## src/rtl/mcu_subsys_boot_loader_pkg.sv

```systemverilog
// Shared types and constants for the MCU subsystem boot loader.
// State encoding is fixed so the values stay compatible with older debug tooling.
package mcu_subsys_pkg;

  typedef enum logic [2:0] {
    HDR0    = 3'd0,
    HDR1    = 3'd1,
    COLLECT = 3'd2,
    WRITE   = 3'd3,
    GAP     = 3'd4,
    DONE    = 3'd5,
    ERROR   = 3'd6
  } boot_state_t;

  localparam logic [3:0] MEM_WSTRB_WORD = 4'hF;
  localparam logic [3:0] MEM_WSTRB_NONE = 4'h0;

endpackage

```

## src/rtl/mcu_subsys_boot_loader.sv

```systemverilog
// Boot loader: takes a length-prefixed byte stream, packs it into 32-bit words,
// writes them to SRAM over mem_valid/mem_ready and then releases the CPU reset.
module mcu_subsys_boot_loader
  import mcu_subsys_pkg::*;
#(
  parameter logic [31:0] BASE_ADDR      = 32'h0000_0000,
  parameter int unsigned ADDR_SHIFT     = 2,
  parameter int unsigned MAX_WORDS      = 256,
  parameter int unsigned TIMEOUT_CYCLES = 1024
) (
  input  logic        clk,
  input  logic        rst_n,
  input  logic        in_valid,
  output logic        in_ready,
  input  logic [7:0]  in_data,
  output logic        mem_valid,
  input  logic        mem_ready,
  output logic [31:0] mem_addr,
  output logic [31:0] mem_wdata,
  output logic [3:0]  mem_wstrb,
  output logic        done,
  output logic        error,
  output logic        cpu_rst_n,
  output logic [15:0] words_written
);

  boot_state_t state;
  boot_state_t state_next;
  logic [15:0] count;
  logic [15:0] word_idx;
  logic [1:0]  byte_idx;
  logic [31:0] timer;
  logic        byte_fire;
  logic        timer_expired;
  logic [15:0] hdr_count;
  logic [31:0] word_addr;

  assign byte_fire     = in_valid && in_ready;
  assign timer_expired = (timer == 32'(TIMEOUT_CYCLES - 1));
  assign hdr_count     = {in_data, count[7:0]};
  assign word_addr     = BASE_ADDR + ({16'h0000, word_idx} << ADDR_SHIFT);

  always_comb begin
    state_next = state;
    unique case (state)
      HDR0: if (byte_fire) state_next = HDR1;
      HDR1: begin
        if (byte_fire) begin
          if (hdr_count == 16'd0)
            state_next = DONE;
          else if ({16'h0000, hdr_count} > 32'(MAX_WORDS))
            state_next = ERROR;
          else
            state_next = COLLECT;
        end
      end
      COLLECT: if (byte_fire && byte_idx == 2'd3) state_next = WRITE;
      WRITE: begin
        if (mem_ready)
          state_next = GAP;
        else if (timer_expired)
          state_next = ERROR;
      end
      GAP:     state_next = (word_idx == count) ? DONE : COLLECT;
      DONE:    state_next = DONE;
      ERROR:   state_next = ERROR;
      default: state_next = ERROR;
    endcase
  end

  // Handshake and status outputs are registered from the next state so they
  // line up with the state they describe, with no combinational path to ports.
  always_ff @(posedge clk or negedge rst_n) begin
    if (!rst_n) begin
      state         <= HDR0;
      in_ready      <= 1'b0;
      done          <= 1'b0;
      error         <= 1'b0;
      cpu_rst_n     <= 1'b0;
      count         <= 16'd0;
      word_idx      <= 16'd0;
      byte_idx      <= 2'd0;
      timer         <= 32'd0;
      mem_valid     <= 1'b0;
      mem_addr      <= 32'd0;
      mem_wdata     <= 32'd0;
      mem_wstrb     <= MEM_WSTRB_NONE;
      words_written <= 16'd0;
    end else begin
      state     <= state_next;
      in_ready  <= (state_next == HDR0) || (state_next == HDR1) || (state_next == COLLECT);
      done      <= (state_next == DONE);
      error     <= (state_next == ERROR);
      cpu_rst_n <= (state_next == DONE);

      unique case (state)
        HDR0: if (byte_fire) count[7:0] <= in_data;
        HDR1: begin
          if (byte_fire) begin
            count[15:8] <= in_data;
            word_idx    <= 16'd0;
            byte_idx    <= 2'd0;
          end
        end
        COLLECT: begin
          if (byte_fire) begin
            unique case (byte_idx)
              2'd0: mem_wdata[7:0]   <= in_data;
              2'd1: mem_wdata[15:8]  <= in_data;
              2'd2: mem_wdata[23:16] <= in_data;
              2'd3: mem_wdata[31:24] <= in_data;
              default: ;
            endcase
            byte_idx <= byte_idx + 2'd1;
            if (byte_idx == 2'd3) begin
              mem_valid <= 1'b1;
              mem_addr  <= word_addr;
              mem_wstrb <= MEM_WSTRB_WORD;
              timer     <= 32'd0;
            end
          end
        end
        WRITE: begin
          if (mem_ready) begin
            mem_valid     <= 1'b0;
            mem_wstrb     <= MEM_WSTRB_NONE;
            words_written <= words_written + 16'd1;
            word_idx      <= word_idx + 16'd1;
          end else if (timer_expired) begin
            mem_valid <= 1'b0;
            mem_wstrb <= MEM_WSTRB_NONE;
          end else begin
            timer <= timer + 32'd1;
          end
        end
        default: ;
      endcase
    end
  end

endmodule

```

## config.mk

```make
export PLATFORM = ihp-sg13g2
export DESIGN_NAME = mcu_subsys_boot_loader
export DESIGN_NICKNAME = d
export VERILOG_FILES = /design/src/rtl/mcu_subsys_boot_loader_pkg.sv /design/src/rtl/mcu_subsys_boot_loader.sv
export SDC_FILE = /design/constraint.sdc
export NUM_CORES = 1
export LEC_CHECK = 0
export ABC_AREA = 1
export BUFFER_PORTS_ARGS = -buffer_cell sg13g2_buf_2
export CAP_MARGIN = 0
export CORE_AREA = 25 25 177 180
export CTS_CLUSTER_DIAMETER = 40
export DETAILED_ROUTE_END_ITERATION = 8
export DIE_AREA = 0 0 202 205
export PLACE_DENSITY = 0.76
export SYNTH_ARGS = -nofsm -noshare
export SYNTH_HDL_FRONTEND = slang
export SYNTH_SLANG_ARGS = --single-unit
```

## constraint.sdc

```tcl
create_clock -name clk -period 1.65 [get_ports clk]
set_clock_uncertainty 0.1 [all_clocks]
set_input_delay 0.165 -clock clk [delete_from_list [all_inputs] [get_ports clk]]
set_output_delay 0.165 -clock clk [all_outputs]
set_load 0.005 [all_outputs]
```

## ihp-sg13g2_excerpts/config.mk

```make
# Excerpt of ihp-sg13g2/config.mk
# The design's config.mk overrides what is set with ?=.
export DONT_USE_CELLS += \
sg13g2_lgcp_1 \
sg13g2_sighold \
sg13g2_slgcp_1 \
sg13g2_dfrbp_2
export CORE_MARGIN ?= 17.5
export PLACE_DENSITY ?= 0.65
export MIN_ROUTING_LAYER    ?= Metal2
export MAX_ROUTING_LAYER    ?= Metal5
```

## ihp-sg13g2_excerpts/tech.lef

```lef
# Excerpt of ihp-sg13g2/lef/sg13g2_tech.lef
LAYER Metal2
  TYPE ROUTING ;
  DIRECTION VERTICAL ;
  PITCH 0.48 ;
  WIDTH 0.20 ;
END Metal2
LAYER Metal3
  TYPE ROUTING ;
  DIRECTION HORIZONTAL ;
  PITCH 0.42 ;
  WIDTH 0.20 ;
END Metal3
LAYER Metal4
  TYPE ROUTING ;
  DIRECTION VERTICAL ;
  PITCH 0.48 ;
  WIDTH 0.20 ;
END Metal4
LAYER Metal5
  TYPE ROUTING ;
  DIRECTION HORIZONTAL ;
  PITCH 0.42 ;
  WIDTH 0.20 ;
END Metal5
# Excerpt of ihp-sg13g2/lef/sg13g2_stdcell.lef
SITE CoreSite
  CLASS CORE ;
  SIZE 0.48 BY 3.78 ;
END CoreSite
```

## ihp-sg13g2_excerpts/setRC.tcl

```tcl
# Excerpt of ihp-sg13g2/setRC.tcl
# kohm/um and pF/um, for estimates until the routed wires are extracted.
set_layer_rc -layer Metal2 -resistance 2.53519E-03 -capacitance 1.69121E-04
set_layer_rc -layer Metal3 -resistance 1.54329E-03 -capacitance 1.82832E-04
set_layer_rc -layer Metal4 -resistance 6.31424E-04 -capacitance 1.66454E-04
set_layer_rc -layer Metal5 -resistance 6.84051E-04 -capacitance 8.57431E-05
set_wire_rc -signal -resistance 2.07259E-03 -capacitance 1.73072E-04
set_wire_rc -clock -resistance 2.48603E-03 -capacitance 1.44812E-04
```

## ihp-sg13g2_excerpts/cells.lib

```liberty
/* An excerpt, not the whole library; the values are those that the flow read. Cells: for some kinds
   of gate, the type with the most total area after synthesis (run 1). Some cells of the worst setup
   path after layout (run 1) are included. Some of that path's arcs have their delay table, in full.
   Further tables are examples, with their first few index points only. Other cells, attributes and
   tables are omitted. */
/* ihp-sg13g2/lib/sg13g2_stdcell_typ_1p20V_25C.lib */
library (sg13g2_stdcell_typ_1p20V_25C) {
  delay_model : table_lookup;
  capacitive_load_unit (1,pf);
  leakage_power_unit : "1pW";
  time_unit : "1ns";
  voltage_unit : "1V";
  nom_temperature : 25;
  nom_voltage : 1.2;
  operating_conditions (sg13g2_stdcell_typ_1p20V_25C) {
    process : 1;
    temperature : 25;
    voltage : 1.2;
  }
  power_lut_template (POWER_7x7ds1) {
    variable_1 : input_transition_time;
    variable_2 : total_output_net_capacitance;
  }
  lu_table_template (TIMING_DELAY_7x7ds1) {
    variable_1 : input_net_transition;
    variable_2 : total_output_net_capacitance;
  }
  power_lut_template (passive_POWER_7x1ds1) {
    variable_1 : input_transition_time;
  }
  cell (sg13g2_a21oi_1) {
    area : 9.072;
    cell_leakage_power : 114.477;
    pin (Y) {
      direction : "output";
      function : "!((A1*A2)+B1)";
    }
    pin (A1) {
      direction : "input";
      capacitance : 0.00301392;
    }
    pin (A2) {
      direction : "input";
      capacitance : 0.00304949;
    }
    pin (B1) {
      direction : "input";
      capacitance : 0.00287829;
    }
  }
  cell (sg13g2_dfrbpq_1) {
    area : 48.9888;
    cell_leakage_power : 510.516;
    pin (Q) {
      direction : "output";
      function : "IQ";
      timing () {
        related_pin : "CLK";
        timing_sense : non_unate;
        timing_type : rising_edge;
        cell_rise (TIMING_DELAY_7x7ds1) {
          index_1 ("0.0186, 0.0966, 0.174, 0.3294, 0.6408, 1.263, 2.5074");
          index_2 ("0.001, 0.0234, 0.039, 0.0648, 0.108, 0.18, 0.3");
          values ( \
            "0.156312, 0.221556, 0.264872, 0.336742, 0.456284, 0.655461, 0.98727", \
            "0.193883, 0.259702, 0.303134, 0.374646, 0.494267, 0.693571, 1.02603", \
            "0.219552, 0.28525, 0.328671, 0.400172, 0.519756, 0.718981, 1.05283", \
            "0.258003, 0.323679, 0.367198, 0.438686, 0.558207, 0.75734, 1.0894", \
            "0.313349, 0.378983, 0.422406, 0.494019, 0.613563, 0.812697, 1.14462", \
            "0.389671, 0.455303, 0.498808, 0.570266, 0.689911, 0.889149, 1.22102", \
            "0.492522, 0.55849, 0.601935, 0.673454, 0.793027, 0.992345, 1.32417" \
          );
        }
      }
    }
    pin (CLK) {
      direction : "input";
      capacitance : 0.00276968;
      internal_power () {
        rise_power (passive_POWER_7x1ds1) {
          index_1 ("0.0186, 0.0966, 0.174");
          values ( \
            "0.0110468, 0.0106605, 0.0106869" \
          );
        }
      }
    }
    pin (D) {
      direction : "input";
      capacitance : 0.00141962;
    }
    pin (RESET_B) {
      direction : "input";
      capacitance : 0.00508666;
    }
    ff (IQ,IQN) {
      clear : "RESET_B'";
      clocked_on : "CLK";
      next_state : "D";
    }
  }
  cell (sg13g2_nand2_1) {
    area : 7.2576;
    cell_leakage_power : 81.2456;
    pin (Y) {
      direction : "output";
      function : "!(A*B)";
      internal_power () {
        related_pin : "B";
        rise_power (POWER_7x7ds1) {
          index_1 ("0.0186, 0.0966, 0.174");
          index_2 ("0.001, 0.0234");
          values ( \
            "0.00191815, 0.00206323", \
            "0.00176814, 0.00192937", \
            "0.00188254, 0.00186873" \
          );
        }
      }
    }
    pin (A) {
      direction : "input";
      capacitance : 0.00288593;
    }
    pin (B) {
      direction : "input";
      capacitance : 0.00297812;
    }
  }
  cell (sg13g2_nor2_1) {
    area : 7.2576;
    cell_leakage_power : 82.9235;
    pin (Y) {
      direction : "output";
      function : "!(A+B)";
      timing () {
        related_pin : "A";
        timing_sense : negative_unate;
        timing_type : combinational;
        cell_fall (TIMING_DELAY_7x7ds1) {
          index_1 ("0.0186, 0.0966, 0.174, 0.3294, 0.6408, 1.263, 2.5074");
          index_2 ("0.001, 0.0234, 0.039, 0.0648, 0.108, 0.18, 0.3");
          values ( \
            "0.025147, 0.0766595, 0.111257, 0.168277, 0.263659, 0.422567, 0.687349", \
            "0.0514367, 0.123247, 0.160424, 0.218452, 0.313842, 0.472716, 0.7375", \
            "0.0665129, 0.158645, 0.202051, 0.265063, 0.362905, 0.521918, 0.786488", \
            "0.0866908, 0.21205, 0.267323, 0.343777, 0.45335, 0.618683, 0.883989", \
            "0.113926, 0.290583, 0.365769, 0.466, 0.602317, 0.793894, 1.07699", \
            "0.148626, 0.400171, 0.507214, 0.64446, 0.829718, 1.07396, 1.41199", \
            "0.191444, 0.541828, 0.697173, 0.897456, 1.15292, 1.49153, 1.93182" \
          );
        }
      }
    }
    pin (A) {
      direction : "input";
      capacitance : 0.00304068;
    }
    pin (B) {
      direction : "input";
      capacitance : 0.00291906;
    }
  }
}
```

Use of the excerpt's cells after synthesis (run 1)
instances and area
  cell              count  area of all instances (um^2)
  dfrbpq_1          137    6,711.5
  nand2_1           86     624.2
  nor2_1            85     616.9
  a21oi_1           49     444.5
  other types (26)  321    2,944.7
  all cells         678    11,341.8

Slew, load and delay along the final worst setup path (run 1)
Extracted parasitics: loads include the wires, and delays are computed at the effective capacitance, not at the whole load.

start of the path
  kind = flip-flop to flip-flop
  launch clock arrival = 0.3606 ns

arc by arc
  cell      timing arc  transitions  input wire delay (ns)  slew at the input (ns)  fanout  load capacitance (pF)  arc delay (ns)
  dfrbpq_1  CLK->Q      rise->rise   0.0000                 0.0219                  3       0.0190                 0.2102
  nor2_1    A->Y        rise->fall   0.0004                 0.0848                  1       0.0074                 0.0669
  nand2_1   A->Y        fall->rise   0.0001                 0.0441                  1       0.0040                 0.0391
  nor2_1    A->Y        rise->fall   0.0000                 0.0314                  1       0.0035                 0.0355
  nand2_1   A->Y        fall->rise   0.0000                 0.0238                  1       0.0051                 0.0361
  nor2b_1   A->Y        rise->fall   0.0001                 0.0346                  1       0.0070                 0.0414
  nand2_1   A->Y        fall->rise   0.0001                 0.0346                  2       0.0075                 0.0468
  nand3_1   C->Y        rise->fall   0.0001                 0.0422                  2       0.0173                 0.1646
  nand2_2   A->Y        fall->rise   0.0003                 0.1621                  2       0.0123                 0.0739
  nand4_1   A->Y        rise->fall   0.0002                 0.0581                  2       0.0101                 0.1445
  nor3_2    A->Y        fall->rise   0.0001                 0.1441                  2       0.0076                 0.1347
  nand4_1   A->Y        rise->fall   0.0001                 0.0892                  1       0.0045                 0.1099
  buf_4     A->X        fall->fall   0.0000                 0.0941                  4       0.0158                 0.1090
  buf_1     A->X        fall->fall   0.0002                 0.0289                  1       0.0086                 0.0758
  nor3_2    B->Y        fall->rise   0.0001                 0.0358                  3       0.0118                 0.1186
  a21oi_1   A2->Y       rise->fall   0.0001                 0.1095                  1       0.0035                 0.0874
  nor2_1    B->Y        fall->rise   0.0000                 0.0499                  1       0.0028                 0.0555

at the end point
  arrival time = 1.9127 ns
  required time = 1.7914 ns
  setup slack = -0.1213 ns

==> flow_summary.json, run 1 <==
{
  "drtIter0Drc": 391,
  "io_pins": 101,
  "slew_headroom_pct": 86.7,
  "max_freq_mhz": 565,
  "rsz0062_at_grt": "true",
  "core_sq_um": 22900,
  "drcViolationCount": 0,
  "cp_max_fo": 4,
  "htreeDepth": 5,
  "status": "finished with violations",
  "setup_viol": 11,
  "clockRootBuffer": "buf_8",
  "cp-end-kind": "register",
  "finalNetCount": 999,
  "start_kind": "register",
  "syn_avg_cell_area_sq_um": 16.7,
  "grt_usage_pct": 8.03,
  "wl_per_cell_um": 25.2,
  "synth-warning-count": 1,
  "rows": 40,
  "seq_area_sq_um": 6720,
  "final_cell_mix": "buf_1, dfrbpq_1, buf_2, nand2_1, nor2_1",
  "nWellTaps": 0,
  "initial_utilization_pct": 49.6,
  "fp.dieH_um": 205,
  "clock_sinks": 137,
  "via_per_inst": 5.68,
  "fin_crit_sh_pct": 107,
  "drv_fanout": 1,
  "synth.ff_latch_count": 137,
  "syn_area_sq_um": 11300,
  "place_congestion": 0.535,
  "fillers": 1090,
  "vdd_drop_max_uv": 7750,
  "slew_violations": 0,
  "numPortBuffers": 84,
  "violations": "fanout limit, setup timing",
  "grt_remaining_overflow": 0,
  "dr.pass1.iters": 4,
  "min_period_ps": 1770,
  "worst_slack_ps": -121,
  "power_density_nw_per_um2": 567,
  "routed_wl_um": 25000,
  "yosysSeqAreaShare_pct": 59.2,
  "drive_above_1_share_pct": 22.5,
  "fp.dieW_um": 202,
  "area_delta_synth_final_pct": 34.0,
  "synth_cell_type_count": 30,
  "grt_max_degree": 17,
  "cts_buffers": 49,
  "dpl_worst_slack_ps": -143,
  "hold_path.class": "in -> reg",
  "insertion_delay_ps": 370,
  "cap_violations": 0,
  "dp_hpwl_um": 17900,
  "vias": 5642,
  "p_total_mw": 8.61,
  "drtAntennaViolNets": 0,
  "cpPeakStageDelay_ps": 210,
  "max_slew.worst_pin.slew_ps": 334,
  "grt_first_pass_wirelength_um": 38800,
  "crit_chain": "nor2_1 > nand2_1 > nor2_1 > nand2_1 > nor2b_1 > nand2_1 > nand3_1 > nand2_2 > nand4_1 > nor3_2 > nand4_1 > buf_4 > buf_1 > nor3_2 > a21oi_1 > nor2_1",
  "antenna_found_initial": 0,
  "cpMaxStageDelayCell": "dfrbpq_1",
  "hold_viol_final": 0,
  "cp.required_ps": 1790,
  "power.leakage_nw": 590,
  "grt_pass1_vias": 5776,
  "cts_tree": "built",
  "antenna_cells": 0,
  "path_clk_slew_ps": 20,
  "arrival_ps": 1910,
  "syn-instance-count": 678,
  "criticalPathCategory": "reg -> reg",
  "multi_input_area_sq_um": 4050,
  "die_area_sq_um": 41400,
  "clock_path_buffers": 3,
  "final_common_cell": "buf_1"
}
## cell type report
type / count / share of cell area, %
Timing Repair Buffer: 287 / 15.3
Tie cell: 16 / 0.764
Sequential cell: 137 / 44.2
Multi-Input combinational cell: 427 / 26.7
Inverter: 69 / 2.77
Clock buffer: 49 / 9.90
Clock inverter: 9 / 0.322
## flip-flops by register name, summed over array words and instances (netlist names)
name	cells
mem_wdata	32
timer	32
count	16
mem_addr	16
word_idx	16
words_written	16
state	3
byte_idx	2
cpu_rst_n	1
error	1
in_ready	1
mem_wstrb	1
## stage by stage
| stage | cell area [sq um] | hold slack (ps) | utilization (%) | instances | TNS, ps |
|---|---|---|---|---|---|
| 2_1_floorplan | 11500 | 162 | - | 693 | -832 |
| 3_3_place_gp | 12900 | 170 | 56.4 | 871 | -13.8 |
| 3_5_place_dp | 12900 | 181 | 56.4 | 871 | -742 |
| 4_1_cts | 15000 | 0.259 | 65.7 | 993 | -107 |
| 5_1_grt | 15200 | 19.4 | 66.5 | 994 | -2960 |
| 6_report | 15200 | 19.0 | 66.5 | 994 | -738 |
## path summary, 6_finish.rpt
path | start | to | slack [ps] | cells after the start
worst max-delay path | timer[12] | timer[24] | -120 | 16
worst min-delay path | in_data[3] | mem_wdata[27] | 20 | 3
worst max register to register | timer[12] | timer[24] | -120 | 16
worst min register to register | mem_wdata[11] | mem_wdata[11] | 190 | 2
max in group asynchronous | rst_n | timer[17] | 990 | 3
min in group asynchronous | rst_n | timer[27] | 120 | 2
## where the power goes
group / switching [mW] / internal [mW] / total (mW)
logic: 0.0766 / 0.0225 / 0.0992
clock network: 1.20 / 2.88 / 4.08
registers: 0 / 4.43 / 4.43
total: 1.27 / 7.34 / 8.61
## critical path: cells and delay by family, from the launching register on
| kind | cells | cell delay, ps |
|---|---|---|
| AOI/OAI and AO/OA | 1 | 90 |
| DFF | 1 | 210 |
| and+or+nand+nor | 13 | 1070 |
| buffers and inverters | 2 | 190 |
## logic make-up after synthesis
family / after synthesis / synth area share [%]
other: 1 / 0.0640
buffers and inverters: 113 / 6.46
flip-flops: 137 / 59.2
AO/OA/AOI/OAI: 99 / 7.93
AND/OR/NAND/NOR: 295 / 22.0
XOR/XNOR: 30 / 3.84
multiplexers: 3 / 0.480
## layer usage
layer / routed length, um / global-route usage (%) / share of wire, % / up-vias
Metal1: - / - / - / 2914
Metal2: 14000 / 21.4 / 56 / 2606
Metal3: 10200 / 11.7 / 41 / 120
Metal4: 821 / 0.159 / 3.3 / 2
Metal5: 13 / 0 / 0.052 / -
## synthesized netlist by cell type
library cell | instances | area [sq um]
tielo | 1 | 7.26
buf_8 | 1 | 23.6
nand2b_2 | 1 | 14.5
inv_2 | 7 | 50.8
inv_1 | 62 | 337
dfrbpq_1 | 137 | 6710
buf_2 | 1 | 9.07
buf_1 | 41 | 298
nor2b_1 | 12 | 109
xor2_1 | 18 | 261
nor4_1 | 6 | 65.3
nor3_2 | 6 | 98.0
and2_1 | 4 | 36.3
nor2_2 | 6 | 65.3
xnor2_1 | 12 | 174
nand4_1 | 9 | 98.0
o21ai_1 | 49 | 445
and3_1 | 3 | 38.1
nor2b_2 | 3 | 38.1
nor3_1 | 39 | 354
nand3_1 | 23 | 209
nand3b_1 | 3 | 38.1
nor2_1 | 85 | 617
buf_4 | 1 | 14.5
nand2_2 | 8 | 87.1
nand2_1 | 86 | 624
a21oi_1 | 49 | 445
mux2_1 | 3 | 54.4
nand2b_1 | 1 | 9.07
a22oi_1 | 1 | 10.8
## what timing repair did
action	CTS	global route
gates cloned	0	0
endpoints found under the setup margin	20	54
pin swaps	18	32
hold endpoints to repair	5	0
hold buffers	2	0
setup buffers	62	28
gates resized for setup	18	44
Note: power is estimated with default switching activity, not from simulation.
==> inputs of run 2 (changes only) <==
--- a/config.mk
+++ b/config.mk
@@ -6,13 +6,13 @@
 export NUM_CORES = 1
 export LEC_CHECK = 0
 export ABC_AREA = 1
-export BUFFER_PORTS_ARGS = -buffer_cell sg13g2_buf_2
 export CAP_MARGIN = 0
 export CORE_AREA = 25 25 177 180
 export CTS_CLUSTER_DIAMETER = 40
 export DETAILED_ROUTE_END_ITERATION = 8
 export DIE_AREA = 0 0 202 205
-export PLACE_DENSITY = 0.76
+export DONT_BUFFER_PORTS = 1
+export PLACE_DENSITY = 0.7
 export SYNTH_ARGS = -nofsm -noshare
 export SYNTH_HDL_FRONTEND = slang
 export SYNTH_SLANG_ARGS = --single-unit
==> flow_summary.json, run 2 (same netlist as run 1, synthesis figures left out) <==
{
  "power.leakage_nw": 638,
  "cpPeakStageDelay_ps": 200,
  "cts_buffers": 49,
  "core_sq_um": 22900,
  "dp_hpwl_um": 16000,
  "io_pins": 101,
  "clockRootBuffer": "buf_8",
  "die_area_sq_um": 41400,
  "drv_fanout": 3,
  "worst_slack_ps": -106,
  "hold_viol_final": 0,
  "drtIter0Drc": 302,
  "grt_first_pass_wirelength_um": 34700,
  "slew_violations": 0,
  "crit_top_cell": "nand2_2",
  "cp.required_ps": 1790,
  "antenna_found_initial": 0,
  "path_clk_slew_ps": 20,
  "crit_family": "simple AND/OR/NAND/NOR gates",
  "crit_chain": "inv_4 > nor3_2 > nand2_2 > inv_4 > nand2b_2 > nor2_2 > inv_2 > nor3_2 > nand2_2 > nor2b_2 > nand2_2 > nor2b_2 > nand2_2 > nor2b_2 > nand2_2 > inv_2 > nand3_1 > xnor2_1",
  "vias": 5014,
  "cp-end-kind": "register",
  "critPathBufInv": 4,
  "grt_remaining_overflow": 0,
  "drive_above_1_share_pct": 16.9,
  "fillers": 1166,
  "fp.dieW_um": 202,
  "clock_sinks": 137,
  "criticalPathCategory": "reg -> reg",
  "clock_path_buffers": 3,
  "grt_usage_pct": 7.21,
  "vdd_drop_max_uv": 18400,
  "dr.pass1.iters": 4,
  "start_kind": "register",
  "drtAntennaViolNets": 0,
  "numPortBuffers": 0,
  "place_inst": 758,
  "min_period_ps": 1760,
  "grt_pass1_vias": 5144,
  "final_cell_mix": "dfrbpq_1, buf_1, nor2_1, nand2_1, inv_1",
  "status": "finished with violations",
  "cts_tree": "built",
  "rsz0062_at_grt": "true",
  "max_slew.worst_pin.slew_ps": 350,
  "violations": "fanout limit, setup timing",
  "drcViolationCount": 0,
  "htreeDepth": 5,
  "arrival_ps": 1890,
  "seq_area_sq_um": 6720,
  "area_delta_synth_final_pct": 24.5,
  "cp_max_fo": 3,
  "initial_utilization_pct": 49.6,
  "multi_input_area_sq_um": 4030,
  "place_congestion": 0.560,
  "hold_path.class": "in -> reg",
  "finalNetCount": 862,
  "cpMaxStageDelayCell": "dfrbpq_2",
  "setup_viol": 11,
  "dpl_worst_slack_ps": -87.2,
  "final_common_cell": "dfrbpq_1",
  "via_per_inst": 5.85,
  "cap_violations": 0,
  "insertion_delay_ps": 370,
  "wl_per_cell_um": 26.4,
  "slew_headroom_pct": 86.0,
  "antenna_cells": 0,
  "fin_crit_sh_pct": 106,
  "nWellTaps": 0,
  "reg_top3": "mem_wdata (32), timer (32)",
  "max_freq_mhz": 569,
  "rows": 40,
  "grt_max_degree": 138,
  "power_density_nw_per_um2": 607,
  "fp.dieH_um": 205,
  "final_cells": 857,
  "routed_wl_um": 22700
}
==> run 2: area by class of cell <==
type | instances | area share [%]
clock buffers | 49 | 10.6
clock inverters | 9 | 0.347
inverters | 69 | 2.93
multi-input cells | 427 | 28.5
flip-flops and latches | 137 | 47.6
tie cells | 16 | 0.822
repair buffers | 150 | 9.15
==> run 2: report_power, final <==
part	internal (mW)	switching, mW
clock network	2.88	1.17
registers	4.43	0
logic	0.0191	0.0712
==> run 2: worst reg2reg max path, stage by stage, from the launching register on <==
cell and delay, ps:
dfrbpq_2 200, inv_4 40, nor3_2 120, nand2_2 110, inv_4 50, nand2b_2 50, nor2_2 60, inv_2 40
nor3_2 90, nand2_2 70, nor2b_2 70, nand2_2 60, nor2b_2 70, nand2_2 80, nor2b_2 70, nand2_2 70
inv_2 40, nand3_1 130, xnor2_1 130
==> run 2: what timing repair did <==
item,4_1_cts,5_1_grt
endpoints found under the setup margin,10,38
hold buffers,4,3
setup buffers,29,21
gates resized for setup,7,57
pin swaps,6,19
endpoints found under the hold margin,165,56
==> run 2: path summary, 6_finish.rpt <==
check | from | end | slack (ps) | depth (start not counted)
min in group asynchronous | rst_n | mem_wdata[6] | 430 | 2
max in group asynchronous | rst_n | mem_wdata[2] | 830 | 3
max reg2reg | state[1] | words_written[15] | -110 | 18
min | in_data[5] | mem_wdata[29] | 20 | 3
min reg2reg | timer[24] | timer[24] | 200 | 2
max | state[1] | words_written[15] | -110 | 18
==> run 2: stage by stage <==
stage / util (%) / power [mW] / hold slack [ps] / TNS [ps] / area [sq um]
6_report: 61.8 / 8.57 / 19.7 / -543 / 14100
5_1_grt: 61.8 / 8.79 / 14.6 / -2300 / 14100
4_1_cts: 60.2 / 8.56 / -129 / -115 / 13800
3_5_place_dp: 52.2 / 4.49 / 192 / -320 / 11900
3_3_place_gp: 52.2 / 4.49 / 189 / -6.76 / 11900
2_1_floorplan: - / 4.49 / 162 / -832 / 11500
==> run 2: metal layers <==
| metal | share of wire, % | up-vias | track usage, % | routed length [um] |
|---|---|---|---|---|
| Metal2 | 55 | 2293 | 18.9 | 12500 |
| Metal4 | 2.3 | 0 | 0.0531 | 516 |
| Metal1 | - | 2640 | - | - |
| Metal5 | 0 | - | 0 | 0 |
| Metal3 | 42 | 81 | 10.8 | 9610 |
==> inputs of run 3 (changes only) <==
--- a/config.mk
+++ b/config.mk
@@ -7,12 +7,12 @@
 export LEC_CHECK = 0
 export ABC_AREA = 1
 export CAP_MARGIN = 0
-export CORE_AREA = 25 25 177 180
+export CORE_AREA = 25 25 169 172
 export CTS_CLUSTER_DIAMETER = 40
 export DETAILED_ROUTE_END_ITERATION = 8
-export DIE_AREA = 0 0 202 205
+export DIE_AREA = 0 0 194 197
 export DONT_BUFFER_PORTS = 1
-export PLACE_DENSITY = 0.7
+export PLACE_DENSITY = 0.77
 export SYNTH_ARGS = -nofsm -noshare
 export SYNTH_HDL_FRONTEND = slang
 export SYNTH_SLANG_ARGS = --single-unit
==> flow_summary.json, run 3 (same netlist as run 1, synthesis figures left out) <==
{
  "finalInstanceArea_sq_um": 14200,
  "drcViolationCount": 0,
  "p_total_mw": 8.53,
  "power_density_nw_per_um2": 600,
  "insertion_delay_ps": 360,
  "criticalPathCategory": "reg -> reg",
  "nWellTaps": 0,
  "io_pins": 101,
  "cts_buffers": 49,
  "max_freq_mhz": 582,
  "drv_fanout": 1,
  "fp.dieW_um": 194,
  "hold-worst-slack_ps": -183,
  "dpl_cell_area_sq_um": 11900,
  "finalNetCount": 872,
  "status": "finished with violations",
  "core_sq_um": 20600,
  "vias": 5274,
  "rsz0062_at_grt": "true",
  "metal4_usage_pct": 0.0346,
  "place_congestion": 0.542,
  "path_clk_slew_ps": 20,
  "arrival_ps": 1860,
  "hold_buffers": 10,
  "fin_crit_sh_pct": 104,
  "dr.pass1.iters": 4,
  "use_metal2_pct": 20.8,
  "clockRootBuffer": "buf_8",
  "grt_usage_pct": 8.12,
  "antenna_cells": 0,
  "min_period_ps": 1720,
  "dpl_worst_slack_ps": -89.5,
  "rows": 38,
  "cp_max_fo": 4,
  "final_cells": 868,
  "slew_violations": 0,
  "drtAntennaViolNets": 0,
  "area_delta_synth_final_pct": 25.3,
  "htreeDepth": 5,
  "grt_remaining_overflow": 0,
  "violations": "hold timing, fanout limit, setup timing",
  "vdd_drop_max_uv": 12600,
  "antenna_found_initial": 0,
  "cap_violations": 0,
  "cp-end-kind": "register",
  "pwr-share-comb_pct": 0.4,
  "setup_viol": 7,
  "swShare_pct": 14.1,
  "clkPwrFrac_pct": 47.7,
  "p_seq_share_pct": 51.9,
  "place_inst": 754,
  "hold_path.class": "in -> async",
  "drtIter0Drc": 339,
  "clock_path_buffers": 3,
  "clock_sinks": 137,
  "grt_pass1_vias": 5329,
  "crit_chain": "buf_2 > nor3_2 > nand2_2 > nor3_2 > inv_2 > nand2_2 > nand4_1 > nor3_2 > nand4_1 > buf_4 > nor3_2 > nand2_2 > nand2_2 > nor2_2",
  "numPortBuffers": 0,
  "slew_headroom_pct": 86.1,
  "grt_first_pass_wirelength_um": 36000,
  "power.leakage_nw": 508,
  "crit_family": "simple AND/OR/NAND/NOR gates",
  "wl_per_cell_um": 26.7,
  "worst_slack_ps": -68.3,
  "drive_above_1_share_pct": 17.7,
  "dp_hpwl_um": 15700,
  "fp.dieH_um": 197,
  "max_slew.worst_pin.slew_ps": 349,
  "p_sw_mw": 1.20,
  "grt_max_degree": 138,
  "top_usage_layer": "Metal2",
  "initial_utilization_pct": 55.0,
  "cpPeakStageDelay_ps": 200,
  "die_area_sq_um": 38200,
  "final_common_cell": "buf_1",
  "start_kind": "register",
  "cpMaxStageDelayCell": "dfrbpq_2",
  "cts_tree": "built",
  "use_metal3_pct": 12.5,
  "hold_viol_final": 137,
  "p_int_mw": 7.33,
  "reg_top3": "mem_wdata (32), timer (32)",
  "cp.required_ps": 1790,
  "final_cell_mix": "buf_1, dfrbpq_1, nor2_1, nand2_1, inv_1",
  "critPathBufInv": 3,
  "via_per_inst": 6.08,
  "routed_wl_um": 23200
}
## run 3: area by class of cell
cell class | instances | area (sq um)
Tie cell | 16 | 116
Clock buffer | 50 | 1510
Multi-Input combinational cell | 427 | 4060
Fill cell | 923 | 6410
Timing Repair Buffer | 160 | 1320
Clock inverter | 9 | 49.0
Inverter | 69 | 419
Sequential cell | 137 | 6730
## run 3: worst paths after layout
| path | start | to | slack [ps] | depth (start not counted) |
|---|---|---|---|---|
| worst max-delay path | state[0] | timer[23] | -70 | 14 |
| worst min-delay path | rst_n | mem_addr[15] | -180 | 0 |
| worst max register to register | state[0] | timer[23] | -70 | 14 |
| worst min register to register | count[14] | count[14] | 200 | 2 |
| max in group asynchronous | rst_n | words_written[15] | 1530 | 0 |
| min in group clk | in_data[0] | state[1] | 30 | 4 |
## run 3: per-stage QoR
step,TNS (ps),utilization (%)
3_5_place_dp,-471,57.7
2_1_floorplan,-832,-
5_1_grt,-1840,68.9
3_3_place_gp,-3.29,57.7
6_report,-196,68.9
4_1_cts,-42.3,68.0
## run 3: per-layer routing
metal / vias to the layer above / part of all wire [%] / wire (um)
Metal2: 2483 / 55 / 12700
Metal1: 2647 / - / -
Metal4: 2 / 3.5 / 816
Metal3: 142 / 42 / 9670
Metal5: - / 0.022 / 5
## run 3: power by group through the flow
stage / clock [mW] / combinational [mW] / sequential, mW
floorplan: 0 / 0.0209 / 4.46
global placement: 0 / 0.0262 / 4.46
detailed placement: 0 / 0.0265 / 4.46
CTS: 4.09 / 0.0323 / 4.43
global route: 4.27 / 0.0394 / 4.43
finish: 4.07 / 0.0346 / 4.43
## run 3: what timing repair did
| item | 4_1_cts | 5_1_grt |
|---|---|---|
| gates resized for setup | 17 | 57 |
| pin swaps | 9 | 23 |
| endpoints found under the hold margin | 163 | 118 |
| setup buffers | 47 | 17 |
| endpoints found under the setup margin | 21 | 45 |
| cloned | 0 | 0 |
## run 3: worst reg2reg max path, delay by kind of cell, from the launching register on
family / cells / stage delay [ps]
and+or+nand+nor: 11 / 1050
DFF: 1 / 200
buffers and inverters: 3 / 250
